<file path="src/rtl/adc_scan_sequencer_if.sv">
// Handshake bundle between the scan sequencer, the host register block and
// the shared SPI ADC wrapper. The master side is the environment (host plus
// ADC wrapper); the slave side is the sequencer itself.
interface adc_scan_sequencer_if;
    logic        host_req;
    logic [2:0]  host_ch;
    logic        host_ack;
    logic [9:0]  host_data;
    logic [23:0] adc_in_data;
    logic        adc_in_wr;
    logic [23:0] adc_out_data;
    logic        adc_out_wr;

    modport master (
        output host_req, host_ch, adc_out_data, adc_out_wr,
        input  host_ack, host_data, adc_in_data, adc_in_wr
    );

    modport slave (
        input  host_req, host_ch, adc_out_data, adc_out_wr,
        output host_ack, host_data, adc_in_data, adc_in_wr
    );
endinterface

</file>
<file path="src/rtl/adc_scan_sequencer.sv">
// Sequencer for a shared 8-channel SPI ADC: periodic round-robin scanning of
// enabled channels plus one-shot host conversions, one conversion in flight
// at a time, with the latest 10-bit result per channel kept in a small
// register file.
module adc_scan_sequencer #(
    parameter int unsigned SCAN_PERIOD = 1000,
    parameter int unsigned TIMEOUT     = 512
) (
    input  logic       clk,
    input  logic       rst_n,
    input  logic       scan_en_i,
    input  logic [7:0] ch_mask_i,
    input  logic [2:0] rd_ch_i,
    output logic [9:0] rd_data_o,
    output logic [7:0] valid_mask_o,
    output logic       round_done_o,
    output logic       timeout_err_o,
    adc_scan_sequencer_if.slave bus
);

    localparam logic [23:0] PERIOD_LAST = 24'(SCAN_PERIOD - 1);
    localparam logic [15:0] TO_LAST     = 16'(TIMEOUT - 1);

    typedef enum logic [1:0] {IDLE, ISSUE, WAIT, STORE} state_t;

    state_t      state_q, state_d;
    logic [23:0] period_q, period_d;
    logic        pending_q, pending_d;
    logic        active_q, active_d;
    logic [7:0]  remain_q, remain_d;
    logic [2:0]  ch_q, ch_d;
    logic        owner_host_q, owner_host_d;
    logic [9:0]  result_q, result_d;
    logic [15:0] to_q, to_d;
    logic [9:0]  host_data_q, host_data_d;
    logic        round_done_q, round_done_d;
    logic        timeout_err_q, timeout_err_d;
    logic [7:0]  valid_q, valid_d;
    logic [9:0]  regs_q [8];
    logic [9:0]  rd_data_q;
    logic [2:0]  next_ch;
    logic        unused_adc_bits;

    assign unused_adc_bits = ^bus.adc_out_data[23:10];

    // Lowest-numbered channel still waiting in the current round.
    always_comb begin
        next_ch = 3'd0;
        for (int i = 7; i >= 0; i--) begin
            if (remain_q[i]) next_ch = 3'(i);
        end
    end

    // Conversion FSM, period counter and round bookkeeping next-state logic.
    always_comb begin
        state_d       = state_q;
        period_d      = period_q;
        pending_d     = pending_q;
        active_d      = active_q;
        remain_d      = remain_q;
        ch_d          = ch_q;
        owner_host_d  = owner_host_q;
        result_d      = result_q;
        to_d          = to_q;
        host_data_d   = host_data_q;
        round_done_d  = 1'b0;
        timeout_err_d = timeout_err_q;
        valid_d       = valid_q;

        unique case (state_q)
            IDLE: begin
                to_d = 16'd0;
                if (bus.host_req) begin
                    ch_d         = bus.host_ch;
                    owner_host_d = 1'b1;
                    state_d      = ISSUE;
                end else if (scan_en_i && active_q && (remain_q != 8'd0)) begin
                    ch_d         = next_ch;
                    owner_host_d = 1'b0;
                    remain_d     = remain_q & ~(8'b1 << next_ch);
                    state_d      = ISSUE;
                end
            end
            ISSUE: begin
                to_d    = to_q + 16'd1;
                state_d = WAIT;
            end
            WAIT: begin
                to_d = to_q + 16'd1;
                if (bus.adc_out_wr) begin
                    result_d = bus.adc_out_data[9:0];
                    if (owner_host_q) begin
                        host_data_d = bus.adc_out_data[9:0];
                    end else if (active_q && (remain_q == 8'd0)) begin
                        round_done_d = 1'b1;
                        active_d     = 1'b0;
                    end
                    state_d = STORE;
                end else if (to_q >= TO_LAST) begin
                    timeout_err_d = 1'b1;
                    if (!owner_host_q && active_q && (remain_q == 8'd0)) begin
                        round_done_d = 1'b1;
                        active_d     = 1'b0;
                    end
                    state_d = IDLE;
                end
            end
            STORE: begin
                valid_d = valid_q | (8'b1 << ch_q);
                state_d = IDLE;
            end
            default: state_d = IDLE;
        endcase

        if (!scan_en_i) begin
            period_d  = 24'd0;
            pending_d = 1'b0;
            active_d  = 1'b0;
            remain_d  = 8'd0;
        end else begin
            if (pending_q && !active_q) begin
                pending_d = 1'b0;
                if (ch_mask_i == 8'd0) begin
                    round_done_d = 1'b1;
                end else begin
                    active_d = 1'b1;
                    remain_d = ch_mask_i;
                end
            end
            if (period_q >= PERIOD_LAST) begin
                period_d  = 24'd0;
                pending_d = 1'b1;
            end else begin
                period_d = period_q + 24'd1;
            end
        end
    end

    // State and datapath registers.
    always_ff @(posedge clk or negedge rst_n) begin
        if (!rst_n) begin
            state_q       <= IDLE;
            period_q      <= 24'd0;
            pending_q     <= 1'b0;
            active_q      <= 1'b0;
            remain_q      <= 8'd0;
            ch_q          <= 3'd0;
            owner_host_q  <= 1'b0;
            result_q      <= 10'd0;
            to_q          <= 16'd0;
            host_data_q   <= 10'd0;
            round_done_q  <= 1'b0;
            timeout_err_q <= 1'b0;
            valid_q       <= 8'd0;
        end else begin
            state_q       <= state_d;
            period_q      <= period_d;
            pending_q     <= pending_d;
            active_q      <= active_d;
            remain_q      <= remain_d;
            ch_q          <= ch_d;
            owner_host_q  <= owner_host_d;
            result_q      <= result_d;
            to_q          <= to_d;
            host_data_q   <= host_data_d;
            round_done_q  <= round_done_d;
            timeout_err_q <= timeout_err_d;
            valid_q       <= valid_d;
        end
    end

    // Result register file, written at the end of STORE; the read port
    // samples before the write lands, so a same-cycle read sees old data.
    always_ff @(posedge clk or negedge rst_n) begin
        if (!rst_n) begin
            for (int i = 0; i < 8; i++) regs_q[i] <= 10'd0;
            rd_data_q <= 10'd0;
        end else begin
            if (state_q == STORE) regs_q[ch_q] <= result_q;
            rd_data_q <= regs_q[rd_ch_i];
        end
    end

    assign bus.adc_in_wr   = (state_q == ISSUE);
    assign bus.adc_in_data = {21'd0, ch_q};
    assign bus.host_ack    = (state_q == STORE) && owner_host_q;
    assign bus.host_data   = host_data_q;
    assign rd_data_o       = rd_data_q;
    assign valid_mask_o    = valid_q;
    assign round_done_o    = round_done_q;
    assign timeout_err_o   = timeout_err_q;

endmodule

</file>
<file path="src/flat_wrapper.sv">
// flat-port wrapper written by rule: the top's interface ports become plain ports
module adc_scan_sequencer_flat 
#(
    parameter int unsigned SCAN_PERIOD = 1000,
    parameter int unsigned TIMEOUT     = 512
)
  (clk, rst_n, scan_en_i, ch_mask_i, rd_ch_i, rd_data_o, valid_mask_o, round_done_o, timeout_err_o, bus_host_req, bus_host_ch, bus_adc_out_data, bus_adc_out_wr, bus_host_ack, bus_host_data, bus_adc_in_data, bus_adc_in_wr);
  adc_scan_sequencer_if bus_i ();
  input  logic clk;
  input  logic rst_n;
  input  logic scan_en_i;
  input  logic [7:0] ch_mask_i;
  input  logic [2:0] rd_ch_i;
  output logic [9:0] rd_data_o;
  output logic [7:0] valid_mask_o;
  output logic round_done_o;
  output logic timeout_err_o;
  input wire logic [$bits(bus_i.host_req)-1:0] bus_host_req;
  input wire logic [$bits(bus_i.host_ch)-1:0] bus_host_ch;
  input wire logic [$bits(bus_i.adc_out_data)-1:0] bus_adc_out_data;
  input wire logic [$bits(bus_i.adc_out_wr)-1:0] bus_adc_out_wr;
  output wire logic [$bits(bus_i.host_ack)-1:0] bus_host_ack;
  output wire logic [$bits(bus_i.host_data)-1:0] bus_host_data;
  output wire logic [$bits(bus_i.adc_in_data)-1:0] bus_adc_in_data;
  output wire logic [$bits(bus_i.adc_in_wr)-1:0] bus_adc_in_wr;
  assign bus_i.host_req = bus_host_req;
  assign bus_i.host_ch = bus_host_ch;
  assign bus_i.adc_out_data = bus_adc_out_data;
  assign bus_i.adc_out_wr = bus_adc_out_wr;
  assign bus_host_ack = bus_i.host_ack;
  assign bus_host_data = bus_i.host_data;
  assign bus_adc_in_data = bus_i.adc_in_data;
  assign bus_adc_in_wr = bus_i.adc_in_wr;
  adc_scan_sequencer #(.SCAN_PERIOD(SCAN_PERIOD), .TIMEOUT(TIMEOUT)) u_core (.clk(clk), .rst_n(rst_n), .scan_en_i(scan_en_i), .ch_mask_i(ch_mask_i), .rd_ch_i(rd_ch_i), .rd_data_o(rd_data_o), .valid_mask_o(valid_mask_o), .round_done_o(round_done_o), .timeout_err_o(timeout_err_o), .bus(bus_i));
endmodule
</file>
<file path="config.mk">
export PLATFORM = asap7
export DESIGN_NAME = adc_scan_sequencer_flat
export DESIGN_NICKNAME = d
export VERILOG_FILES = /design/src/rtl/adc_scan_sequencer_if.sv /design/src/rtl/adc_scan_sequencer.sv /design/src/flat_wrapper.sv
export SDC_FILE = /design/constraint.sdc
export NUM_CORES = 1
export LEC_CHECK = 0
export ABC_AREA = 1
export BUFFER_PORTS_ARGS = -buffer_cell BUFx2_ASAP7_75t_R
export CAP_MARGIN = 15
export CORE_AREA = 0.8 0.8 16.4 16.6
export CORNER = BC
export CTS_CLUSTER_SIZE = 30
export DETAILED_ROUTE_END_ITERATION = 10
export DIE_AREA = 0 0 17.2 17.4
export PLACE_DENSITY_LB_ADDON = 0.2
export SYNTH_ARGS = -nofsm -noshare
export SYNTH_HDL_FRONTEND = slang
export SYNTH_SLANG_ARGS = --single-unit
</file>
<file path="constraint.sdc">
# times in ps, capacitances in fF
create_clock -name clk -period 222 [get_ports clk]
set_input_delay 44.4 -clock clk [delete_from_list [all_inputs] [get_ports clk]]
set_output_delay 44.4 -clock clk [all_outputs]
set_load 2 [all_outputs]
</file>
==> Yosys cells after proc, flatten, opt, wreduce, memory -nomap -nowiden <==
Cells that the tools add are included.
{ "classes": {"n_reduce_logical": 22, "mux": 53, "magnitude_cmp": 5, "n_shift": 2, "eq_ne": 6, "addsub": 2, "bitwise": 6} }
{ "ops": {"columns": ["cell", "count"], "rows": [
  ["bitwise mux 80 bit", 1],
  ["two-way mux 24 bit", 2],
  ["two-way mux 8 bit", 6],
  ["case mux 16 bit (2 select lines)", 1],
  ["binary-select mux 10 bit (select 3 bit)", 1],
  ["demux 10 bit (select 3 bit)", 1],
  ["two-way mux 10 bit", 3],
  ["two-way mux 3 bit", 10],
  ["adder 24 x 1 -> 24 bit, second input constant", 1],
  [">= comparator 24 x 10 -> 1 bit, second input constant", 1],
  ["two-way mux 1 bit", 23],
  ["adder 16 x 1 -> 16 bit, second input constant", 1],
  [">= comparator 16 x 9 -> 1 bit, second input constant", 1],
  ["logical NOT 8 bit", 2],
  ["left shift 1 x 3 -> 8 bit, first input constant", 2],
  ["bitwise AND 8 bit", 1],
  [">= comparator 4 bit, second input constant", 2],
  ["logical AND 1 bit", 8],
  ["two-way mux 2 bit", 4],
  ["NOT 3 -> 4 bit", 2],
  ["NOT 8 bit", 1],
  ["bitwise OR 8 bit", 1],
  ["case mux 2 bit (4 select lines)", 1],
  ["nonzero test 8 bit", 1],
  ["12 further kinds", 19]
]} }
{ "totals": {"word_cells": 118, "ff_bits": 176, "output_inout_bits": 56} }

==> Logic depth before layout (Yosys ltp) <==
Gate-level depths: netlist of the first run.
{ "depth": {"ltp_word": 17, "mapped_depth": 8, "depth_no_buf": 8} }

==> Worst setup path after synthesis of the first run <==
OpenSTA, ideal clock, no wires.
{ "synth_timing": {"path_kind": "flip-flop to flip-flop", "from": "reg u_core.state_q[0]", "to": "reg u_core.regs_q[1] in the netlist's numbering", "synth_period_minus_slack_ps": 187.5, "t_arrival_ps": 172.8, "path_buffers": 1, "stages_incl_launch_ff": 7, "required_time_ps": 207.3, "path_slack_ps": 34.5, "setup_time_ps": 14.7, "cell_sequence": "DFFASRHQNx1 INVx4 NAND2x2 OR4x1 BUFx6f NAND2x1 OA21x2"} }
{ "synth_between": {"elab_chain_len": 1} }
{ "synth_lines": {"columns": ["element", "line_no", "source"], "rows": [
  ["start: declaration", "adc_scan_sequencer.sv:26", "state_t state_q, state_d;"],
  ["start signal: assignment", "adc_scan_sequencer.sv:156", "state_q <= state_d;"],
  ["== test 2 bit", "adc_scan_sequencer.sv:179", "if (state_q == STORE) regs_q[ch_q] <= result_q;"],
  ["end signal: indexed assignment", "adc_scan_sequencer.sv:179", null],
  ["end: declaration", "adc_scan_sequencer.sv:39", "logic [9:0] regs_q [8];"]
]} }
Every way passes these cells.
A chain may end at the register's enable or synchronous reset.

==> Final worst setup path of the first run <==
{ "layout_timing": {"from": "reg u_core.state_q[0]", "to": "out bus_adc_in_wr"} }
{ "layout_between": {"elab_chain_len": 1} }
{ "layout_lines": {"columns": ["element", "line_no", "source"], "rows": [
  ["== test 2 x 1 -> 1 bit", "adc_scan_sequencer.sv:184", "assign bus.adc_in_wr = (state_q == ISSUE);"],
  ["end: declaration", "flat_wrapper.sv:25", "output wire logic [$bits(bus_i.adc_in_wr)-1:0] bus_adc_in_wr;"]
]} }
Every way passes these cells.

==> summary.md, run 1 <==
| Metric | Value |
|---|---|
| Top post-synthesis cells by count | DFFASRHQNx1, AO21x1, NOR2x1 |
| Drt initial violations | 199 |
| RSZ-0062 raised after global routing | no |
| Slew @ Worst Pin | 119 ps |
| Worst path buffer plus inverter count | 2 |
| Total Power | 4.15 mW |
| # IOs | a little under 100 |
| CP top delay family | flip-flops |
| Die ar. | 299 µm² |
| Pin count of the biggest net entering global routing | 41 |
| Final Hold Vio Count | 0 |
| Synth area leader | DFFASRHQNx1 |
| Status | finished, final reports clean |
| Static leakage | 62.8 nW |
| Period minus WS final | 212 ps |
| Share of layout cells above drive strength 1 | 21.8% |
| CP Data Arrival Time | 168 ps |
| Drt first pass iters | 4 |
| Final setup vio count | 0 |
| Netlist cell types | 35 |
| CTS tree | built |
| Most common cell in the netlist | DFFASRHQNx1 |
| Buffer depth of the longest clock path | 2 |
| HP Class | primary input to asynchronous set/reset pin |
| # rows | 58 |
| PostCTS Resize Cnt | 0 |
| Crit Path Class | flop to primary output |
| Syn-to-layout area delta | 17.0% |
| Worst-Skew Late Latency | between 60 and 70 ps |
| Post-detail-place hpwl | 1.51 mm |
| Via density | 6.42 |
| Final TNS setup | 0 ps |
| Max Cap Viol | 0 |
| Util after Layout | 57.5% |
| Critical path peak fanout | 5 |
| VDD IR max | 9.38 mV |
| Wirelength per Cell | 1.80 µm |
| CTS root buf | BUFx4 |
| Fmax | roughly 4.7 GHz |
| Starting Density | 49.2% |
| I/O Buffers | 63 |
| Slew headroom | 62.7% |
| Final net count | roughly 1100 |
| Register area share after synthesis | between 50% and 60% |
| Via count | 7778 |
| Core area | 244 µm² |
| Yosys top cell area share | around 51% |
| Width of the chip | 17.2 µm |
| Post-Syn Instances | 833 |
| GP Congestion | 0.537 |
| Total gr overflow | 0 |
| Die span in y | between 15 and 20 µm |
| YS warnings | 1 |
| CTS sink cnt | 162 |
| Crit end category | primary output |
| Worst Path Required | 178 ps |
| Final Slew Violations | 0 |
| Seq cells post-synth | 162 |
| H-tree depth | 4 |
| M2 WL | between 800 and 900 µm |
| Synthesized cell area | between 100 and 150 µm² |
| Average cell area after synthesis | 0.144 µm² |
| Power per Cell Area | 29600 mW/mm² |
| Max stage delay cell, worst path | DFFASRHQNx1 |
| Clock transition at path regs | ~13 ps |
| CP Launch Type | flop |
| Top sig layer | M5 |
| TritonCTS buffer count | 17 |
| DRT Wirelength | 2.18 mm |
| Max Clock Skew | 4.69 ps |
| Dominant synthesized flop cell | DFFASRHQNx1 |
| M4 routed WL | 187 µm |
| Synth top area cells | DFFASRHQNx1, AO21x1, NOR2x1 |
| DR DRC count | 0 |
| Post-synthesis async set-or-reset flop share | 100% |
| Number of global-route vias before repair | 7336 |
| Largest stage delay, worst path | just over 50 ps |
| Global-route wire length before repair | 3.60 mm |
| Ant diodes | 0 |
| M3 Routed Length | around 1.1 mm |
| Crit path cell chain | BUFx3 -> NOR2x1 -> BUFx2 |
| Antenna-violating nets left | 0 |
| Fin crit share | roughly 96% |
| GRT Util Overall | 9.24% |
## cell type report
class                      count  area [µm²]
timing repair buffer         106        8.43
clock buffer                  20        3.95
tap                          116        3.38
sequential                   162        61.4
fill                        1302         103
multi-input combinational    522        49.4
tie                          183        8.00
inverter                      91        4.16
clock inverter                12        1.36
## final timing paths
check | slack, ps | depth (start not counted) | to | from
min in group clk | 5 | 3 | u_core.remain_q[3] | ch_mask_i[3]
min | 3 | 2 | u_core.regs_q[37] | rst_n
max in group asynchronous | 142 | 3 | u_core.result_q[6] | rst_n
max | 10 | 3 | bus_adc_in_wr | u_core.state_q[0]
min reg2reg | 37 | 1 | u_core.valid_mask_o[3] | u_core.valid_mask_o[3]
max reg2reg | 17 | 7 | u_core.regs_q[45] | u_core.state_q[1]
## stage by stage
stage	cells	cell area [µm²]	setup WS, ps	hold slack [ps]
after floorplan	1014	128	34.5	27.5
after global placement	1159	133	32.9	37.5
after detailed placement	1159	133	31.6	37.1
after CTS	1212	140	8.57	3.46
after global routing	1212	140	3.71	3.37
final	1212	140	9.90	2.60
## placed cells by master, fill, tap and decap left out, types with 27 or more instances in the layout
cell / count
NAND2x1: 76
DFFASRHQNx1: 162
OAI21x1: 27
AND3x1: 34
TIEHIx1: 162
INVx1: 85
NOR2x1: 99
OA21x2: 44
AO21x1: 157
BUFx2: 82
## cells by family after synthesis
logic type	count (synthesis)	synth area share, %
simple gates	270	21.1
compound gates	251	20.1
flops	162	51.3
buf+inv	147	7.41
other cells	2	0.0730
xor+xnor	1	0.134
## sequential cells by signal, summed over array words and instances (netlist names), 2 cells and up
signal                count
u_core.rd_data_o         10
u_core.to_q              16
u_core.result_q          10
u_core.bus.host_data     10
u_core.regs_q            80
u_core.remain_q           8
u_core.valid_mask_o       8
u_core.ch_q               3
u_core.period_q          10
u_core.state_q            2
## what timing repair did
item | CTS | global route
setup buffers | 1 | 0
hold buffers | 20 | 0
hold endpoints to repair | 39 | 0
endpoints found under the setup margin | 1 | 0
## where the power goes
| part | internal (mW) | switching, mW | leakage (nW) |
|---|---|---|---|
| clock network | 0.533 | 0.460 | 4.63 |
| logic | 0.726 | 0.740 | 40.7 |
| registers | 1.43 | 0.257 | 17.5 |
## per-layer routing
layer / vias up / GRT usage [%]
M7: - / 0
M6: 0 / 0
M5: 0 / 2.27
M4: 66 / 2.07
M3: 391 / 18.8
M2: 4319 / 22.2
M1: 3002 / -
(Power assumes the default switching activity.)
==> run 2: changes to the inputs <==
Settings changed: PLACE_DENSITY_LB_ADDON 0.2 to 0.25, RECOVER_POWER set to 100.
==> summary.md, run 2 (synthesis gave the netlist of run 1 again) <==
| Metric | Value |
|---|---|
| Number of global-route vias before repair | 7283 |
| Max reg flops | 80 |
| PostCTS Resize Cnt | 0 |
| Max Cap Viol | 0 |
| Crit path cell chain | INVx4 -> NAND2x1 -> BUFx2 -> NOR2x2 -> AND3x2 -> AO21x2 |
| GP Congestion | between 0.5 and 0.6 |
| Drt first pass iters | 4 |
| HP Class | primary input to flop |
| Wirelength per Cell | 1.79 µm |
| Starting Density | 49.2% |
| Via density | 6.46 |
| Max stage delay cell, worst path | AND3x2 |
| Worst R2R Path Depth | 6 |
| Drt initial violations | about 210 |
| Final net count | approximately 1100 |
| CTS root buf | BUFx4 |
| CP Launch Type | flop |
| Pin count of the biggest net entering global routing | 56 |
| Slew @ Worst Pin | 188 ps |
| Min-delay src | ch_mask_i[3] |
| Combinational share of power | 35.1% |
| Sw power | about 1.4 mW |
| Worst flop-to-flop path startpoint | u_core.state_q[1] |
| Clock transition at path regs | between 10 and 15 ps |
| Power per Cell Area | 29500 mW/mm² |
| Biggest register | u_core.regs_q |
| Worst Hold Path EP | u_core.remain_q[3] |
| Die span in y | 17.4 µm |
| Fin crit share | 95.9% |
| Buffer depth of the longest clock path | 2 |
| Status | finished, final reports clean |
| I/O Buffers | 63 |
| DRT Wirelength | 2.16 mm |
| CTS sink cnt | 162 |
| Power share of the clock group | 23.4% |
| VDD IR max | 9.88 mV |
| Crit Path Class | flop to flop |
| GRT Util Overall | 9.19% |
| Sequential Power Share | 41.5% |
| TritonCTS buffer count | 17 |
| Final setup vio count | 0 |
| Max Clock Skew | roughly 4.5 ps |
| Critical path peak fanout | 21 |
| Worst path buffer plus inverter count | 2 |
| Fmax | 4.70 GHz |
| Core area | approximately 240 µm² |
| Most frequent cells in the layout | DFFASRHQNx1, TIEHIx1, AO21x1 |
| Syn-to-layout area delta | 15.4% |
| Final Hold Vio Count | 0 |
| Total Power | 4.08 mW |
| Largest stage delay, worst path | 51 ps |
| RSZ-0062 raised after global routing | no |
| # IOs | 99 |
| Crit end category | flop |
| Die ar. | approximately 300 µm² |
| Cell-internal power | between 2 and 3 mW |
| DR DRC count | 0 |
| Share of layout cells above drive strength 1 | around a fifth |
| CP top delay family | simple AND/OR/NAND/NOR gates |
| Worst-Skew Late Latency | 64 ps |
| Width of the chip | 17.2 µm |
| H-tree depth | 4 |
| Post-detail-place hpwl | 1.47 mm |
| Non-filler instance count after layout | between 1000 and 1500 |
| Slew headroom | 41.1% |
| Final Slew Violations | 0 |
| Global-route wire length before repair | 3.57 mm |
| Setup slack, reg-to-reg | 9 ps |
| CTS tree | built |
| Biggest regs | u_core.regs_q x80, u_core.to_q x16 |
| Sw Ratio | 34.6% |
| Via count | between 7000 and 8000 |
| Antenna-violating nets left | 0 |
| Period minus WS final | about 210 ps |
| Post-Place Cells | roughly 1200 |
| Total gr overflow | 0 |
| Final TNS setup | 0 ps |
| # rows | 58 |
| Worst Path Required | 269 ps |
| RR Endpoint | u_core.regs_q[62] |
| Static leakage | 61.1 nW |
| Ant diodes | 0 |
| Hold path cells | 3 |
| CP Data Arrival Time | 260 ps |
## run 2: cell count changes in the layout (fill, tap and decap cells not counted), sizes merged
cell     delta
INV         -4
CKINVDC     -1
## run 2: final cells by class
class / count / area (µm²)
clock inverters: 7 / 0.612
repair buffers: 101 / 7.67
tie cells: 183 / 8.00
well taps: 116 / 3.38
fillers: 1349 / 105
flip-flops and latches: 162 / 61.4
clock buffers: 25 / 4.21
multi-input cells: 522 / 48.9
inverters: 91 / 4.13
## run 2: what timing repair did
action / 4_1_cts / 5_1_grt
setup endpoints to repair: 1 / 0
hold buffers: 20 / 0
hold endpoints to repair: 26 / 0
setup buffers: 1 / 0
## run 2: how the worst max path moves through the flow
stage | from | to | slack [ps] | cells past startpoint
finish | u_core.state_q[1] | u_core.regs_q[62] | 9 | 6
global route | u_core.ch_q[0] | bus_adc_in_data[0] | 3 | 2
CTS | u_core.state_q[0] | bus_adc_in_wr | 8 | 3
detailed placement | scan_en_i | u_core.ch_q[0] | 32 | 9
global placement | scan_en_i | u_core.ch_q[0] | 33 | 9
floorplan | u_core.state_q[0] | u_core.regs_q[1] | 34 | 6
## run 2: power groups by stage
stage,sequential [mW],clock [mW],combinational [mW]
final,1.69,0.954,1.43
after global routing,1.72,0.990,1.51
after CTS,1.69,0.955,1.46
after detailed placement,1.71,0,1.44
after global placement,1.71,0,1.43
after floorplan,1.70,0,1.20
## run 2: worst register-to-register path, stage by stage, from the launching register on
cell	delay, ps
DFFASRHQNx1	50
INVx4	13
NAND2x1	11
BUFx2	25
NOR2x2	12
AND3x2	51
AO21x2	36
## run 2: metal layers
| layer | GRT usage [%] | wire length, µm | up-vias | share of wire [%] |
|---|---|---|---|---|
| M7 | 0 | 0 | - | 0 |
| M6 | 0 | 0 | 0 | 0 |
| M5 | 2.01 | 46 | 0 | 2.1 |
| M4 | 2.62 | 192 | 68 | 8.9 |
| M3 | 19.0 | 1100 | 434 | 51 |
| M2 | 21.4 | 824 | 4305 | 38 |
| M1 | - | - | 2992 | - |
## run 2: metrics by stage
step	util, %	hold slack [ps]	setup WS, ps	area (µm²)
floorplan	-	27.5	34.5	128
global placement	54.5	37.4	33.0	133
detailed placement	54.5	37.7	32.1	133
CTS	57.2	4.00	7.51	139
global route	56.8	4.11	3.44	138
finish	56.8	5.81	9.04	138
==> run 3: changes to the inputs <==
Settings changed: BUFFER_PORTS_ARGS -buffer_cell BUFx2_ASAP7_75t_R to not set, DONT_BUFFER_PORTS set to 1, PLACE_DENSITY set to 0.67, PLACE_DENSITY_LB_ADDON 0.25 to not set, SETUP_SLACK_MARGIN set to 40.0.
==> summary.md, run 3 (synthesis gave the netlist of run 1 again) <==
| Metric | Value |
|---|---|
| Crit Path Class | flop to flop |
| I/O Buffers | 0 |
| Die ar. | 299 µm² |
| Fin crit share | a little over nine tenths |
| Worst-Skew Late Latency | ~66 ps |
| GRT Util Overall | 9.21% |
| Period minus WS final | 208 ps |
| CP Data Arrival Time | 258 ps |
| Critical path peak fanout | 13 |
| Final Hold Vio Count | 0 |
| GP Congestion | 0.550 |
| Slew @ Worst Pin | 501 ps |
| Total gr overflow | 0 |
| Status | finished, violations left |
| Buffer depth of the longest clock path | 2 |
| Biggest register | u_core.regs_q |
| Clock transition at path regs | 13 ps |
| Fmax | 4.80 GHz |
| Biggest regs | u_core.regs_q x80, u_core.to_q x16 |
| Worst flop-to-flop path startpoint | u_core.state_q[0] |
| Final TNS setup | 0 ps |
| Most frequent cells in the layout | DFFASRHQNx1, TIEHIx1, AO21x1 |
| Total Power | around 4.2 mW |
| DRT Wirelength | 2.56 mm |
| Width of the chip | 17.2 µm |
| Max reg flops | 80 |
| Drt first pass iters | 2 |
| Via count | 8356 |
| Share of layout cells above drive strength 1 | 22.4% |
| RR Endpoint | u_core.valid_mask_o[2] |
| Hold path cells | 3 |
| Final Slew Violations | around 160 |
| CTS tree | built |
| Violated checks | max-capacitance violations, max-slew violations |
| Max Clock Skew | 5.49 ps |
| Drt initial violations | 185 |
| DR DRC count | 0 |
| Slew headroom | -56.4% |
| CP Launch Type | flop |
| Wirelength per Cell | around 2.1 µm |
| Die span in y | 17.4 µm |
| VDD IR max | about 11 mV |
| Worst Path Required | 271 ps |
| Global-route wire length before repair | 3.56 mm |
| Max Cap Viol | 1 |
| H-tree depth | 4 |
| Antenna-violating nets left | 0 |
| Pin count of the biggest net entering global routing | 163 |
| Final net count | 1134 |
| CTS sink cnt | 162 |
| Ant diodes | 0 |
| HP Class | primary input to flop |
| Static leakage | roughly 68 nW |
| Worst Hold Path EP | u_core.rd_data_o[2] |
| RSZ-0062 raised after global routing | yes |
| Starting Density | 49.2% |
| Final setup vio count | 0 |
| Via density | approximately 6.9 |
| Crit end category | flop |
| Min-delay src | rd_ch_i[0] |
| Setup slack, reg-to-reg | 14 ps |
| Worst R2R Path Depth | 7 |
| Post-detail-place hpwl | 1.43 mm |
| CTS root buf | BUFx4 |
| # rows | slightly below 60 |
| Syn-to-layout area delta | 18.8% |
| Min Hold Slack | 1.02 ps |
| TritonCTS buffer count | 17 |
| Number of global-route vias before repair | 7294 |
| # IOs | 99 |
| Power per Cell Area | 29800 mW/mm² |
| Core area | 244 µm² |
==> run 3: final cells by class <==
type	count	area [µm²]
clock buffer	22	4.32
clock inverter	9	1.05
fill	1316	101
inverter	91	4.21
multi-input combinational	535	51.4
sequential	162	61.4
tap	116	3.38
tie	183	8.00
timing repair buffer	101	8.53
==> run 3: repair_timing <==
action / 4_1_cts / 5_1_grt
endpoints found under the hold margin: 217 / 0
hold buffers: 46 / 0
pin swaps: 8 / 16
setup buffers: 19 / 16
gates cloned: 0 / 19
setup endpoints to repair: 66 / 109
==> run 3: per-layer routing <==
metal / GRT usage, % / vias up / wire [µm] / share of wire [%]
M6: 0 / 0 / 0 / 0
M3: 19.1 / 578 / 1330 / 52
M2: 20.6 / 4666 / 863 / 34
M5: 2.57 / 0 / 60 / 2.3
M4: 2.83 / 71 / 309 / 12
M1: - / 3041 / - / -
M7: 0 / - / 0 / 0
==> run 3: worst max-delay path, stage by stage, from the launching register on <==
cell and delay, ps:
DFFASRHQNx1 51, INVx4 11, NAND2x1 12, BUFx2 23, BUFx6f 18, INVx8 9, AND3x2 37, OR2x2 22
==> run 3: power by group <==
| group | internal (mW) | total [mW] | switching [mW] |
|---|---|---|---|
| combinational | 0.739 | 1.54 | 0.802 |
| clock | 0.568 | 1.01 | 0.444 |
| sequential | 1.43 | 1.69 | 0.255 |
| total | 2.74 | 4.24 | 1.50 |
==> run 3: worst max-delay path by stage <==
stage | to | slack [ps] | startpoint | cells after the start
after CTS | u_core.to_q[14] | 26 | u_core.state_q[1] | 9
after global placement | u_core.remain_q[3] | 32 | u_core.state_q[0] | 6
final | u_core.valid_mask_o[2] | 14 | u_core.state_q[0] | 7
after global routing | u_core.regs_q[76] | 11 | u_core.state_q[0] | 7
after floorplan | u_core.regs_q[1] | 35 | u_core.state_q[0] | 6
after detailed placement | u_core.remain_q[3] | 32 | u_core.state_q[0] | 6
==> run 3: through the flow <==
stage               setup slack [ps]  utilization (%)  std cells  instance area, µm²
finish                          13.5             58.4       1219                 142
floorplan                       34.5                -       1014                 128
global route                    10.8             58.4       1219                 142
detailed placement              32.0             52.4       1088                 128
global placement                31.8             52.4       1088                 128
CTS                             26.0             57.0       1184                 139
